## config.mk

```make
export PLATFORM = asap7
export DESIGN_NAME = multdiv_issue_ctrl_flat
export DESIGN_NICKNAME = d
export VERILOG_FILES = /design/src/rtl/multdiv_issue_ctrl_pkg.sv /design/src/rtl/multdiv_issue_ctrl_if.sv /design/src/rtl/multdiv_watchdog.sv /design/src/rtl/register.sv /design/src/rtl/multdiv_issue_ctrl.sv /design/src/flat_wrapper.sv
export SDC_FILE = /design/constraint.sdc
export NUM_CORES = 1
export LEC_CHECK = 0
export BUFFER_PORTS_ARGS = -buffer_cell BUFx2_ASAP7_75t_R
export CAP_MARGIN = 20
export CORE_MARGIN = 1
export CORE_UTILIZATION = 45
export CORNER = TC
export CTS_CLUSTER_DIAMETER = 30
export DETAILED_ROUTE_END_ITERATION = 10
export PLACE_DENSITY = 0.76
export SETUP_SLACK_MARGIN = 2.0
export SYNTH_ARGS = -nofsm -noshare
export SYNTH_HDL_FRONTEND = slang
export SYNTH_SLANG_ARGS = --single-unit
```

## constraint.sdc

```tcl
# times in ps, capacitances in fF
create_clock -name clock -period 220 [get_ports clock]
set_input_delay 33 -clock clock [delete_from_list [all_inputs] [get_ports clock]]
set_output_delay 33 -clock clock [all_outputs]
set_load 0.5 [all_outputs]
```

## src/rtl/multdiv_issue_ctrl_pkg.sv

```systemverilog
// Shared types and defaults for the mult/div issue controller.
// Optional watchdog build: define MULTDIV_TIMEOUT_EN.
package multdiv_issue_ctrl_pkg;

    typedef enum logic [1:0] {
        ST_IDLE   = 2'd0,
        ST_LAUNCH = 2'd1,
        ST_BUSY   = 2'd2,
        ST_DONE   = 2'd3
    } state_e;

    typedef enum logic {
        OP_MULT = 1'b0,
        OP_DIV  = 1'b1
    } op_e;

    localparam logic [4:0]  STATUS_REG_DEF = 5'd30;
    localparam logic [31:0] MULT_CODE_DEF  = 32'd4;
    localparam logic [31:0] DIV_CODE_DEF   = 32'd5;

    // Operand/destination latch layout, 69 bits wide.
    typedef struct packed {
        logic [31:0] a;
        logic [31:0] b;
        logic [4:0]  rd;
    } opnd_t;

    localparam int OPND_W = $bits(opnd_t);

    function automatic logic [31:0] exc_code(input op_e op, input logic [31:0] mult_code,
                                             input logic [31:0] div_code);
        return (op == OP_MULT) ? mult_code : div_code;
    endfunction

endpackage

```

## src/rtl/multdiv_issue_ctrl_if.sv

```systemverilog
// X-stage, mult/div unit and writeback signals of the issue controller.
// master = controller side, slave = pipeline/unit side.
interface multdiv_issue_ctrl_if;
    logic        ex_is_mult;
    logic        ex_is_div;
    logic [31:0] ex_operandA;
    logic [31:0] ex_operandB;
    logic [4:0]  ex_rd;

    logic        unit_clear;
    logic        mult_enable;
    logic        div_enable;
    logic [31:0] unit_operandA;
    logic [31:0] unit_operandB;

    logic [31:0] mult_result;
    logic        mult_exception;
    logic        mult_resultrdy;
    logic [31:0] div_result;
    logic        div_exception;
    logic        div_resultrdy;

    logic        stall;
    logic        wb_valid;
    logic [4:0]  wb_rd;
    logic [31:0] wb_data;
    logic        wb_exception;

    modport master (
        input  ex_is_mult, ex_is_div, ex_operandA, ex_operandB, ex_rd,
        input  mult_result, mult_exception, mult_resultrdy,
        input  div_result, div_exception, div_resultrdy,
        output unit_clear, mult_enable, div_enable, unit_operandA, unit_operandB,
        output stall, wb_valid, wb_rd, wb_data, wb_exception
    );

    modport slave (
        output ex_is_mult, ex_is_div, ex_operandA, ex_operandB, ex_rd,
        output mult_result, mult_exception, mult_resultrdy,
        output div_result, div_exception, div_resultrdy,
        input  unit_clear, mult_enable, div_enable, unit_operandA, unit_operandB,
        input  stall, wb_valid, wb_rd, wb_data, wb_exception
    );
endinterface

```

## src/rtl/multdiv_watchdog.sv

```systemverilog
// BUSY-cycle counter for the issue controller; only built with MULTDIV_TIMEOUT_EN.
module multdiv_watchdog #(
    parameter int LIMIT = 40
) (
    input  logic clock,
    input  logic clear,
    input  logic run,
    output logic expired
);
    localparam int          W    = $clog2(LIMIT + 1);
    localparam logic [W-1:0] LAST = W'(LIMIT - 1);

    logic [W-1:0] cnt_q;

    // First BUSY cycle sees count 0, so expiry lands on the LIMIT-th BUSY cycle.
    always_ff @(posedge clock) begin
        if (clear || !run)  cnt_q <= '0;
        else if (!expired)  cnt_q <= cnt_q + 1'b1;
    end

    assign expired = run && (cnt_q == LAST);
endmodule

```

## src/rtl/register.sv

```systemverilog
// Generic loadable register with synchronous active-high clear.
module register #(
    parameter int WIDTH = 32
) (
    input  logic             clock,
    input  logic             clear,
    input  logic             en,
    input  logic [WIDTH-1:0] d,
    output logic [WIDTH-1:0] q
);
    always_ff @(posedge clock) begin
        if (clear)   q <= '0;
        else if (en) q <= d;
    end
endmodule

```

## src/rtl/multdiv_issue_ctrl.sv

```systemverilog
// Issue/stall controller in front of the mult and div units: launch, wait, one writeback beat.
// Define MULTDIV_TIMEOUT_EN to add a BUSY watchdog that forces an exception writeback.
module multdiv_issue_ctrl
    import multdiv_issue_ctrl_pkg::*;
#(
    parameter logic [4:0]  STATUS_REG = STATUS_REG_DEF,
    parameter logic [31:0] MULT_CODE  = MULT_CODE_DEF,
    parameter logic [31:0] DIV_CODE   = DIV_CODE_DEF
`ifdef MULTDIV_TIMEOUT_EN
    ,
    parameter int          TIMEOUT_CYC = 40
`endif
) (
    input  logic                   clock,
    input  logic                   clear,
    multdiv_issue_ctrl_if.master   bus
);

    state_e      state_q;
    op_e         op_q;
    logic        unit_clear_q, mult_en_q, div_en_q;
    logic        wb_valid_q, wb_exc_q;
    logic [4:0]  wb_rd_q;
    logic [31:0] wb_data_q;

    opnd_t       opnd_d, opnd_q;
    logic        issue, latch_en, timeout, finish;
    logic        sel_rdy, sel_exc;
    logic [31:0] sel_result;
    logic        wb_exc_d;
    logic [4:0]  wb_rd_d;
    logic [31:0] wb_data_d;

    assign issue    = bus.ex_is_mult | bus.ex_is_div;
    assign latch_en = (state_q == ST_IDLE) && issue;
    assign opnd_d   = {bus.ex_operandA, bus.ex_operandB, bus.ex_rd};

    // Units see registered operands: mult_exception is combinational on them.
    register #(.WIDTH(OPND_W)) u_opnd_reg (
        .clock (clock),
        .clear (clear),
        .en    (latch_en),
        .d     (opnd_d),
        .q     (opnd_q)
    );

`ifdef MULTDIV_TIMEOUT_EN
    multdiv_watchdog #(.LIMIT(TIMEOUT_CYC)) u_watchdog (
        .clock   (clock),
        .clear   (clear),
        .run     (state_q == ST_BUSY),
        .expired (timeout)
    );
`else
    assign timeout = 1'b0;
`endif

    always_comb begin
        sel_rdy    = (op_q == OP_MULT) ? bus.mult_resultrdy : bus.div_resultrdy;
        sel_exc    = (op_q == OP_MULT) ? bus.mult_exception : bus.div_exception;
        sel_result = (op_q == OP_MULT) ? bus.mult_result    : bus.div_result;
        finish     = (state_q == ST_BUSY) && (sel_rdy || timeout);
        // A watchdog expiry without rdy is reported as the op's exception.
        wb_exc_d   = sel_rdy ? sel_exc : 1'b1;
        wb_rd_d    = wb_exc_d ? STATUS_REG : opnd_q.rd;
        wb_data_d  = wb_exc_d ? exc_code(op_q, MULT_CODE, DIV_CODE) : sel_result;
    end

    always_ff @(posedge clock) begin
        if (clear) begin
            state_q      <= ST_IDLE;
            op_q         <= OP_MULT;
            unit_clear_q <= 1'b0;
            mult_en_q    <= 1'b0;
            div_en_q     <= 1'b0;
            wb_valid_q   <= 1'b0;
            wb_exc_q     <= 1'b0;
            wb_rd_q      <= '0;
            wb_data_q    <= '0;
        end else begin
            unit_clear_q <= 1'b0;
            mult_en_q    <= 1'b0;
            div_en_q     <= 1'b0;
            wb_valid_q   <= 1'b0;
            case (state_q)
                ST_IDLE: begin
                    if (issue) begin
                        state_q      <= ST_LAUNCH;
                        op_q         <= bus.ex_is_mult ? OP_MULT : OP_DIV;
                        unit_clear_q <= 1'b1;
                    end
                end
                ST_LAUNCH: begin
                    state_q   <= ST_BUSY;
                    mult_en_q <= (op_q == OP_MULT);
                    div_en_q  <= (op_q == OP_DIV);
                end
                ST_BUSY: begin
                    if (finish) begin
                        state_q    <= ST_DONE;
                        wb_valid_q <= 1'b1;
                        wb_exc_q   <= wb_exc_d;
                        wb_rd_q    <= wb_rd_d;
                        wb_data_q  <= wb_data_d;
                    end else begin
                        mult_en_q <= (op_q == OP_MULT);
                        div_en_q  <= (op_q == OP_DIV);
                    end
                end
                ST_DONE: state_q <= ST_IDLE;
                default: state_q <= ST_IDLE;
            endcase
        end
    end

    // Stall covers the issue cycle itself, so it cannot wait for a register.
    assign bus.stall = !clear && (((state_q == ST_IDLE) && issue) ||
                                  (state_q == ST_LAUNCH) || (state_q == ST_BUSY));

    assign bus.unit_clear    = unit_clear_q;
    assign bus.mult_enable   = mult_en_q;
    assign bus.div_enable    = div_en_q;
    assign bus.unit_operandA = opnd_q.a;
    assign bus.unit_operandB = opnd_q.b;
    assign bus.wb_valid      = wb_valid_q;
    assign bus.wb_rd         = wb_rd_q;
    assign bus.wb_data       = wb_data_q;
    assign bus.wb_exception  = wb_exc_q;

endmodule

```

## src/flat_wrapper.sv

```systemverilog
// flat-port wrapper written by rule: the top's interface ports become plain ports
module multdiv_issue_ctrl_flat import multdiv_issue_ctrl_pkg::*;
#(
    parameter logic [4:0]  STATUS_REG = STATUS_REG_DEF,
    parameter logic [31:0] MULT_CODE  = MULT_CODE_DEF,
    parameter logic [31:0] DIV_CODE   = DIV_CODE_DEF

)
  (clock, clear, bus_ex_is_mult, bus_ex_is_div, bus_ex_operandA, bus_ex_operandB, bus_ex_rd, bus_mult_result, bus_mult_exception, bus_mult_resultrdy, bus_div_result, bus_div_exception, bus_div_resultrdy, bus_unit_clear, bus_mult_enable, bus_div_enable, bus_unit_operandA, bus_unit_operandB, bus_stall, bus_wb_valid, bus_wb_rd, bus_wb_data, bus_wb_exception);
  multdiv_issue_ctrl_if bus_i ();
  input  logic clock;
  input  logic clear;
  input wire logic [$bits(bus_i.ex_is_mult)-1:0] bus_ex_is_mult;
  input wire logic [$bits(bus_i.ex_is_div)-1:0] bus_ex_is_div;
  input wire logic [$bits(bus_i.ex_operandA)-1:0] bus_ex_operandA;
  input wire logic [$bits(bus_i.ex_operandB)-1:0] bus_ex_operandB;
  input wire logic [$bits(bus_i.ex_rd)-1:0] bus_ex_rd;
  input wire logic [$bits(bus_i.mult_result)-1:0] bus_mult_result;
  input wire logic [$bits(bus_i.mult_exception)-1:0] bus_mult_exception;
  input wire logic [$bits(bus_i.mult_resultrdy)-1:0] bus_mult_resultrdy;
  input wire logic [$bits(bus_i.div_result)-1:0] bus_div_result;
  input wire logic [$bits(bus_i.div_exception)-1:0] bus_div_exception;
  input wire logic [$bits(bus_i.div_resultrdy)-1:0] bus_div_resultrdy;
  output wire logic [$bits(bus_i.unit_clear)-1:0] bus_unit_clear;
  output wire logic [$bits(bus_i.mult_enable)-1:0] bus_mult_enable;
  output wire logic [$bits(bus_i.div_enable)-1:0] bus_div_enable;
  output wire logic [$bits(bus_i.unit_operandA)-1:0] bus_unit_operandA;
  output wire logic [$bits(bus_i.unit_operandB)-1:0] bus_unit_operandB;
  output wire logic [$bits(bus_i.stall)-1:0] bus_stall;
  output wire logic [$bits(bus_i.wb_valid)-1:0] bus_wb_valid;
  output wire logic [$bits(bus_i.wb_rd)-1:0] bus_wb_rd;
  output wire logic [$bits(bus_i.wb_data)-1:0] bus_wb_data;
  output wire logic [$bits(bus_i.wb_exception)-1:0] bus_wb_exception;
  assign bus_i.ex_is_mult = bus_ex_is_mult;
  assign bus_i.ex_is_div = bus_ex_is_div;
  assign bus_i.ex_operandA = bus_ex_operandA;
  assign bus_i.ex_operandB = bus_ex_operandB;
  assign bus_i.ex_rd = bus_ex_rd;
  assign bus_i.mult_result = bus_mult_result;
  assign bus_i.mult_exception = bus_mult_exception;
  assign bus_i.mult_resultrdy = bus_mult_resultrdy;
  assign bus_i.div_result = bus_div_result;
  assign bus_i.div_exception = bus_div_exception;
  assign bus_i.div_resultrdy = bus_div_resultrdy;
  assign bus_unit_clear = bus_i.unit_clear;
  assign bus_mult_enable = bus_i.mult_enable;
  assign bus_div_enable = bus_i.div_enable;
  assign bus_unit_operandA = bus_i.unit_operandA;
  assign bus_unit_operandB = bus_i.unit_operandB;
  assign bus_stall = bus_i.stall;
  assign bus_wb_valid = bus_i.wb_valid;
  assign bus_wb_rd = bus_i.wb_rd;
  assign bus_wb_data = bus_i.wb_data;
  assign bus_wb_exception = bus_i.wb_exception;
  multdiv_issue_ctrl #(.STATUS_REG(STATUS_REG), .MULT_CODE(MULT_CODE), .DIV_CODE(DIV_CODE)) u_core (.clock(clock), .clear(clear), .bus(bus_i));
endmodule
```

==> reports/results.ini, run 1 <==
[sta]
hold_viol = 0
min_period_over_period = 1.29
report.final.slew_viol_count = 0
fmax_mhz = 3510
whs_ps = 2.53
fin_skew_ps = 4.95
worst_pin_slew_ps = 92.3
final-setup-viol-count = 94
layout_min_cycle_time_ps = 285
relSlewSlack = 0.711
fin_ws_ps = -64.7
rsz0062_at_grt = true

[placed_design]
pre_cts_slack_ps = -10.3
hpwlAfterDp_um = 1250
dpl_cell_area_um2 = 93.4
portBuffers = 247
dp.cells = 885
gp_congestion = 0.566

[grt]
grt_usage = 0.108
grt_max_degree = 62
gr-total-overflow = 0
grt_pass1_wl_um = 3170
grt_pass1_vias = 6724

[drt]
vias = 7017
vias_per_cell = 5.97
detail-route-antenna-nets = 0
drt_iter0_markers = 145
wl_per_cell_um = 1.90
dr.pass1.iters = 4
wl_um = 2230
drc = 0

[logic_synthesis]
mappedNetlistArea_um2 = 77.0
netlist_top_cells_area = DFFHQNx1, OA211x2, NAND2x1
yosysWarnings = 1
seq_area_frac_synth = 0.432
syn_avg_cell_area_um2 = 0.126
ys_ff_latch = 114
yosysTopAreaCell = DFFHQNx1
yosys.area.top_type_share = 0.432
synth_nets = 751
synth.distinct_cells = 27
synth_cells = 610

[die]
pin_count = 248
dieArea_um2 = 227
start_util = 0.457
dieHeight_um = 15.1
placementRows = 48
core_area_um2 = 169
dieWidth_um = 15.1

[clocking]
cts.reportedPaths.clkPinSlew_ps = 14
tritoncts = done
cts.sinks = 114
cts-root-buf = BUFx4
max-clock-path-buffers = 2
cts_made_buffers = 17
htreeDepth = 4
clock_latency_ps = 82

[critical_path]
cp.required_ps = 187
path_buf_inv = 3
crit_path_start_kind = flip-flop
cp.arrival_ps = 252
cp_top_family = simple AND/OR/NAND/NOR gates
cp_cell_sequence = INVx2, OR3x1, BUFx6f, NOR2x2, OR2x2, BUFx3
cp_slowest_stage_delay_ps = 57
end_kind = primary output
critPathMaxFanout = 2
worstSetupPathType = reg -> out
crit_slowest_cell = DFFHQNx1

[finish]
design_area_um2 = 126
synthToLayoutAreaGrowth_pct = 63.9
diodes = 0
drive_gt1_frac = 0.696
n_fill_cell = 658
instances_no_fill = 1175
nets = 1207

[status]
violations = setup timing
status = complete, but fails checks

[power_and_ir_drop]
vdd_drop_max_mv = 7.56
cellPowerDensity_nw_per_um2 = 18100
p_leak_nw = 118

[run]
drv_cap = 0

[worst_hold_path]
hold_class = in -> reg

worst reg2reg max path, stage delays in order, from the launching register on:
cell and delay (ps):
DFFHQNx1 57, INVx2 11, OR3x1 35, BUFx6f 22, BUFx3 18, BUFx6f 22, BUFx12f 22, BUFx12f 27
NAND2x2 15, OA211x2 28
final cells by class:
class / count / area [um^2] / share of cell area
clock buffers: 26 / 6.07 / 0.0481
clock inverters: 6 / 0.510 / 0.00404
inverters: 115 / 5.09 / 0.0403
multi-input cells: 276 / 33.9 / 0.269
flip-flops and latches: 114 / 33.2 / 0.263
well taps: 96 / 2.80 / 0.0222
repair buffers: 542 / 44.6 / 0.353
worst paths after layout:
kind	from	to	slack (ps)	cells after the start
min reg2reg	u_core.bus.wb_data[30]	u_core.bus.wb_data[30]	51	1
max reg2reg	u_core.state_q[1]	u_core.u_opnd_reg.q[52]	-50	9
max	u_core.state_q[1]	bus_stall	-65	6
min	bus_mult_result[8]	u_core.bus.wb_data[8]	3	5
cell usage in the layout, fill, tap and decap left out, types with 3 or more instances in the layout:
master | synthesis | routed
DFFHQNx1 | 114 | 114
AND4x1 | 6 | 6
NAND2x2 | 0 | 62
BUFx10 | 0 | 18
AND3x1 | 5 | 5
BUFx6f | 5 | 18
BUFx4f | 0 | 7
BUFx3 | 12 | 36
BUFx2 | 85 | 466
BUFx12f | 3 | 15
AOI21x1 | 33 | 33
INVx3 | 1 | 5
BUFx4 | 0 | 3
AND2x2 | 32 | 32
OA211x2 | 71 | 71
INVx1 | 113 | 112
AOI211x1 | 7 | 7
OAI22x1 | 30 | 30
BUFx24 | 0 | 5
NAND2x1 | 76 | 14
where the power goes:
group          internal, mW  leakage [nW]  switching [mW]
Clock                 0.596          9.85           0.283
Sequential            0.706          25.6          0.0593
Combinational         0.372          82.8           0.271
registers in the layout (all words and copies together) (netlist names):
name	count
u_core.u_opnd_reg.q	69
u_core.bus.wb_data	32
u_core.bus.wb_rd	5
u_core.state_q	2
u_core.bus.div_enable	1
u_core.bus.mult_enable	1
u_core.bus.unit_clear	1
u_core.bus.wb_exception	1
u_core.bus.wb_valid	1
u_core.op_q	1
cells in the mapped netlist, drive strengths merged:
| library cell | number |
|---|---|
| OA21 | 2 |
| AOI211 | 7 |
| OA211 | 71 |
| AND2 | 33 |
| DFFHQN | 114 |
| AND4 | 6 |
| BUF | 105 |
| OR2 | 1 |
| NAND2 | 76 |
| OAI22 | 30 |
| NOR2 | 3 |
| AO21 | 3 |
| AND5 | 1 |
| AND3 | 5 |
| AO32 | 1 |
| OAI21 | 2 |
| OR3 | 1 |
| AOI21 | 33 |
| INV | 115 |
| NAND3 | 1 |
metrics by stage:
stage / util / TNS [ps] / power, mW
2_1_floorplan: - / -956 / 1.10
3_3_place_gp: 0.554 / -130 / 1.18
3_5_place_dp: 0.554 / -248 / 1.19
4_1_cts: 0.694 / -2033 / 2.17
5_1_grt: 0.748 / -3745 / 2.34
6_report: 0.748 / -3054 / 2.29
metal layers:
| layer | vias up | track usage | routed length, um |
|---|---|---|---|
| M5 | 0 | 0.0413 | 108 |
| M2 | 3561 | 0.219 | 720 |
| M1 | 2813 | - | - |
| M6 | 0 | 0 | 0 |
| M7 | - | 0 | 0 |
| M3 | 520 | 0.214 | 1120 |
| M4 | 123 | 0.0539 | 279 |
kinds of logic (layout without fill, tap and decap cells):
family,Yosys count,in the layout,synth area share
AOI/OAI and AO/OA,149,149,0.241
and+or+nand+nor,127,127,0.148
buffers and inverters,220,689,0.180
DFF,114,114,0.432
timing repair:
item / in CTS / in global routing
hold buffers: 187 / 49
gates resized for setup: 39 / 101
pin swaps: 25 / 66
setup buffers: 5 / 2
endpoints found under the setup margin: 80 / 101
cloned: 12 / 5
endpoints found under the hold margin: 110 / 45
No activity file was read; power rests on OpenSTA's default activity.
==> run 2, diff against run 1 <==
--- a/config.mk
+++ b/config.mk
@@ -8,11 +8,11 @@
 export BUFFER_PORTS_ARGS = -buffer_cell BUFx2_ASAP7_75t_R
 export CAP_MARGIN = 20
 export CORE_MARGIN = 1
-export CORE_UTILIZATION = 45
+export CORE_UTILIZATION = 35
 export CORNER = TC
 export CTS_CLUSTER_DIAMETER = 30
 export DETAILED_ROUTE_END_ITERATION = 10
-export PLACE_DENSITY = 0.76
+export PLACE_DENSITY = 0.62
 export SETUP_SLACK_MARGIN = 2.0
 export SYNTH_ARGS = -nofsm -noshare
 export SYNTH_HDL_FRONTEND = slang
==> reports/results.ini, run 2 (synthesis gave the netlist of run 1 again) <==
[worst_hold_path]
hold_class = in -> reg

[power_and_ir_drop]
vdd_drop_max_mv = 7.67
p_leak_nw = 120
cellPowerDensity_nw_per_um2 = 17000
power_mw = 2.15

[clocking]
cts_made_buffers = 17
clock_latency_ps = 81
cts.sinks = 114
htreeDepth = 4
tritoncts = done
cts.reportedPaths.clkPinSlew_ps = 14
max-clock-path-buffers = 2
cts-root-buf = BUFx4

[critical_path]
crit_path_start_kind = flip-flop
critPathMaxFanout = 2
cp.required_ps = 187
cp.arrival_ps = 252
worstSetupPathType = reg -> out
end_kind = primary output

[sta]
hold_viol = 0
final-setup-viol-count = 109
layout_min_cycle_time_ps = 285
relSlewSlack = 0.678
fin_ws_ps = -64.7
rsz0062_at_grt = true
fmax_mhz = 3510
worst_pin_slew_ps = 103
fin_skew_ps = 4.37
setup-tns-final_ps = -1538
report.final.slew_viol_count = 0
min_period_over_period = 1.29

[drt]
wl_per_cell_um = 1.77
dr.pass1.iters = 5
wl_um = 2130
dr_wl_m3_um = 985
wirelength_m2_um = 784
m4_length_um = 277
vias = 6986
vias_per_cell = 5.81
detail-route-antenna-nets = 0
drt_iter0_markers = 120
drc = 0

[grt]
grt_max_degree = 48
grt_pass1_wl_um = 3130
gr-total-overflow = 0
grt_usage = 0.0852
grt_pass1_vias = 6664

[die]
core_area_um2 = 216
pin_count = 248
dieArea_um2 = 283
dieHeight_um = 16.8
start_util = 0.357
dieWidth_um = 16.8
placementRows = 54

[placed_design]
portBuffers = 247
dpl_cell_area_um2 = 94.0
gp_congestion = 0.544
hpwlAfterDp_um = 1310
dp.cells = 902

[status]
status = complete, but fails checks
violations = setup timing

[run]
drv_cap = 0

[finish]
top_register = u_core.u_opnd_reg.q
multi_input_area_um2 = 32.9
diodes = 0
register_area_um2 = 33.2
n_fill_cell = 1069
drive_gt1_frac = 0.686
synthToLayoutAreaGrowth_pct = 64.6
instances_no_fill = 1202
largest_reg_flops = 69
final_cell_mix = BUFx2, DFFHQNx1, INVx1
nets = 1222
design_area_um2 = 127
final_common_cell = BUFx2

[run 2: path summary, 6_finish.rpt]
check	start	end	slack, ps	depth (start not counted)
max reg2reg	u_core.state_q[1]	u_core.u_opnd_reg.q[52]	-28	8
min reg2reg	u_core.bus.wb_data[6]	u_core.bus.wb_data[6]	51	1
max	u_core.state_q[1]	bus_stall	-65	6
min	clear	u_core.state_q[1]	4	4
[run 2: what timing repair did]
action                                 4_1_cts  5_1_grt
setup buffers                               10        4
setup endpoints to repair                   58      108
gates cloned                                 5       11
pin swaps                                   28       25
hold buffers                               190       51
gates resized for setup                     36      107
endpoints found under the hold margin      112       46
[run 2: per-stage QoR]
stage	util	hold slack (ps)	setup slack, ps
after floorplan	-	41.6	-13.1
after global placement	0.436	51.7	-10.2
after detailed placement	0.436	51.8	-14.3
after CTS	0.540	-18.4	-67.2
after global routing	0.587	0.361	-73.9
final	0.587	4.08	-64.7
[run 2: worst max-delay path: stages (launching register included)]
cell and delay (ps):
DFFHQNx1 57, INVx2 11, OR3x1 33, BUFx3 21, NOR2x1 12, OR2x2 21, BUFx3 16
[run 2: final cells by class]
class / count / area share
clock buffer: 27 / 0.0400
clock inverter: 5 / 0.00311
inverter: 115 / 0.0402
multi-input combinational: 276 / 0.259
sequential: 114 / 0.262
tap: 108 / 0.0249
timing repair buffer: 557 / 0.370
[run 2: routing by layer]
metal,track usage,up-vias
M1,-,2843
M2,0.186,3548
M3,0.158,483
M4,0.0479,110
M5,0.0274,2
M6,0,0
M7,0,-
[run 2: power by group]
part	internal, mW	switching (mW)
registers	0.707	0.0542
clock network	0.477	0.266
logic	0.386	0.262
==> run 3, diff against run 2 <==
--- a/config.mk
+++ b/config.mk
@@ -12,8 +12,10 @@
 export CORNER = TC
 export CTS_CLUSTER_DIAMETER = 30
 export DETAILED_ROUTE_END_ITERATION = 10
+export GPL_TIMING_DRIVEN = 0
 export PLACE_DENSITY = 0.62
 export SETUP_SLACK_MARGIN = 2.0
 export SYNTH_ARGS = -nofsm -noshare
 export SYNTH_HDL_FRONTEND = slang
 export SYNTH_SLANG_ARGS = --single-unit
+export TNS_END_PERCENT = 30
==> reports/results.ini, run 3 (synthesis gave the netlist of run 1 again) <==
[grt]
grt_pass1_wl_um = 3210
grt_util_m4 = 0.0569
grt_max_degree = 17
grt_pass1_vias = 6785
busiest_layer = M2
m2_usage = 0.194
grt_usage = 0.0869
gr-usage-m3 = 0.150
gr-total-overflow = 0

[sta]
hold_viol = 0
relSlewSlack = 0.769
fin_skew_ps = 4.13
worst_pin_slew_ps = 73.9
setup-tns-final_ps = -4356
fmax_mhz = 3340
rsz0062_at_grt = true
whs_ps = 2.81
fin_ws_ps = -79.6
min_period_over_period = 1.36
layout_min_cycle_time_ps = 300
final-setup-viol-count = 131
report.final.slew_viol_count = 0

[critical_path]
regToRegSetupSlack_ps = -58
reg2reg_from = u_core.state_q[0]
worstSetupPathType = reg -> out
rr_worst_depth = 10
end_kind = primary output
critPathMaxFanout = 2
r2r_end = u_core.u_opnd_reg.q[48]
crit_path_start_kind = flip-flop
cp.arrival_ps = 267
cp.required_ps = 187

[die]
dieWidth_um = 16.8
dieHeight_um = 16.8
placementRows = 54
dieArea_um2 = 283
pin_count = 248
core_area_um2 = 216
start_util = 0.357

[power_and_ir_drop]
cellPowerDensity_nw_per_um2 = 17900
vdd_drop_max_mv = 6.56
p_leak_nw = 127
power_mw = 2.34

[drt]
vias = 7018
wl_um = 2100
detail-route-antenna-nets = 0
drc = 0
dr.pass1.iters = 4
wl_per_cell_um = 1.68
drt_iter0_markers = 83
vias_per_cell = 5.61

[placed_design]
pre_cts_slack_ps = -34.1
portBuffers = 247
dp.cells = 965
hpwlAfterDp_um = 1430
gp_congestion = 0.555

[finish]
drive_gt1_frac = 0.670
instances_no_fill = 1251
n_fill_cell = 1069
synthToLayoutAreaGrowth_pct = 69.8
final_common_cell = BUFx2
top_register = u_core.u_opnd_reg.q
nets = 1271
diodes = 0
final_cell_mix = BUFx2, BUFx3, DFFHQNx1
largest_reg_flops = 69

[clocking]
cts.reportedPaths.clkPinSlew_ps = 14
cts_made_buffers = 17
cts-root-buf = BUFx4
htreeDepth = 4
clock_latency_ps = 81
max-clock-path-buffers = 2
tritoncts = done
cts.sinks = 114

[run]
drv_cap = 0

[worst_hold_path]
whs_path_depth = 3
min_from = clear
hold_class = in -> reg
hold_end = u_core.bus.wb_data[0]

[status]
violations = setup timing
status = complete, but fails checks

-- run 3: cell count changes in the layout (fill, tap and decap cells not counted), moves of 3 or more --
cell | previous run | this run
BUFx6f | 12 | 18
BUFx4 | 7 | 1
BUFx24 | 1 | 5
NAND2x2 | 48 | 17
BUFx10 | 21 | 18
NAND2x1 | 28 | 59
BUFx3 | 52 | 133
BUFx4f | 6 | 2
BUFx2 | 463 | 433
-- run 3: per-stage QoR --
stage	utilization	instance area (um^2)
CTS	0.563	121
global placement	0.456	98.4
finish	0.606	131
detailed placement	0.456	98.4
global route	0.606	131
floorplan	-	77.2
-- run 3: area by class of cell --
cell class	instances	area, um^2	share of cell area
Clock buffer	26	6.15	0.0471
Buffer	102	10.3	0.0787
Sequential cell	114	33.2	0.254
Timing Repair Buffer	504	41.3	0.316
Multi-Input combinational cell	276	31.0	0.237
Clock inverter	6	0.496	0.00379
Tap cell	108	3.15	0.0241
Inverter	115	5.09	0.0389
-- run 3: worst max-delay path, stage by stage, from the launching register on --
cell	delay, ps
DFFHQNx1	55
INVx1	14
OR3x1	31
BUFx6f	20
BUFx12f	17
NOR2x2	8
OR2x2	21
BUFx3	16
-- run 3: report_power, final --
group | switching [mW] | internal [mW]
registers | 0.0445 | 0.706
clock network | 0.280 | 0.606
logic | 0.263 | 0.436
total | 0.587 | 1.75
-- run 3: per-layer routing --
layer  part of all wire  wire, um  vias to the layer above
M5                0.045        95                        0
M2                 0.38       801                     3494
M1                    -         -                     2942
M6                    0         0                        0
M7                    0         0                        -
M4                 0.15       321                      113
M3                 0.42       881                      469
-- run 3: worst max path at each step --
stage | slack, ps | endpoint | from
global placement | -34 | bus_stall | u_core.state_q[0]
global route | -95 | bus_stall | u_core.state_q[0]
finish | -80 | bus_stall | u_core.state_q[0]
CTS | -82 | bus_stall | u_core.state_q[0]
floorplan | -13 | u_core.u_opnd_reg.q[30] | u_core.state_q[0]
detailed placement | -34 | bus_stall | u_core.state_q[0]
-- run 3: timing repair --
action	CTS	global route
endpoints found under the setup margin	174	174
pin swaps	33	19
cloned	0	6
setup buffers	7	10
endpoints found under the hold margin	103	31
resized for setup	40	180
hold buffers	203	31
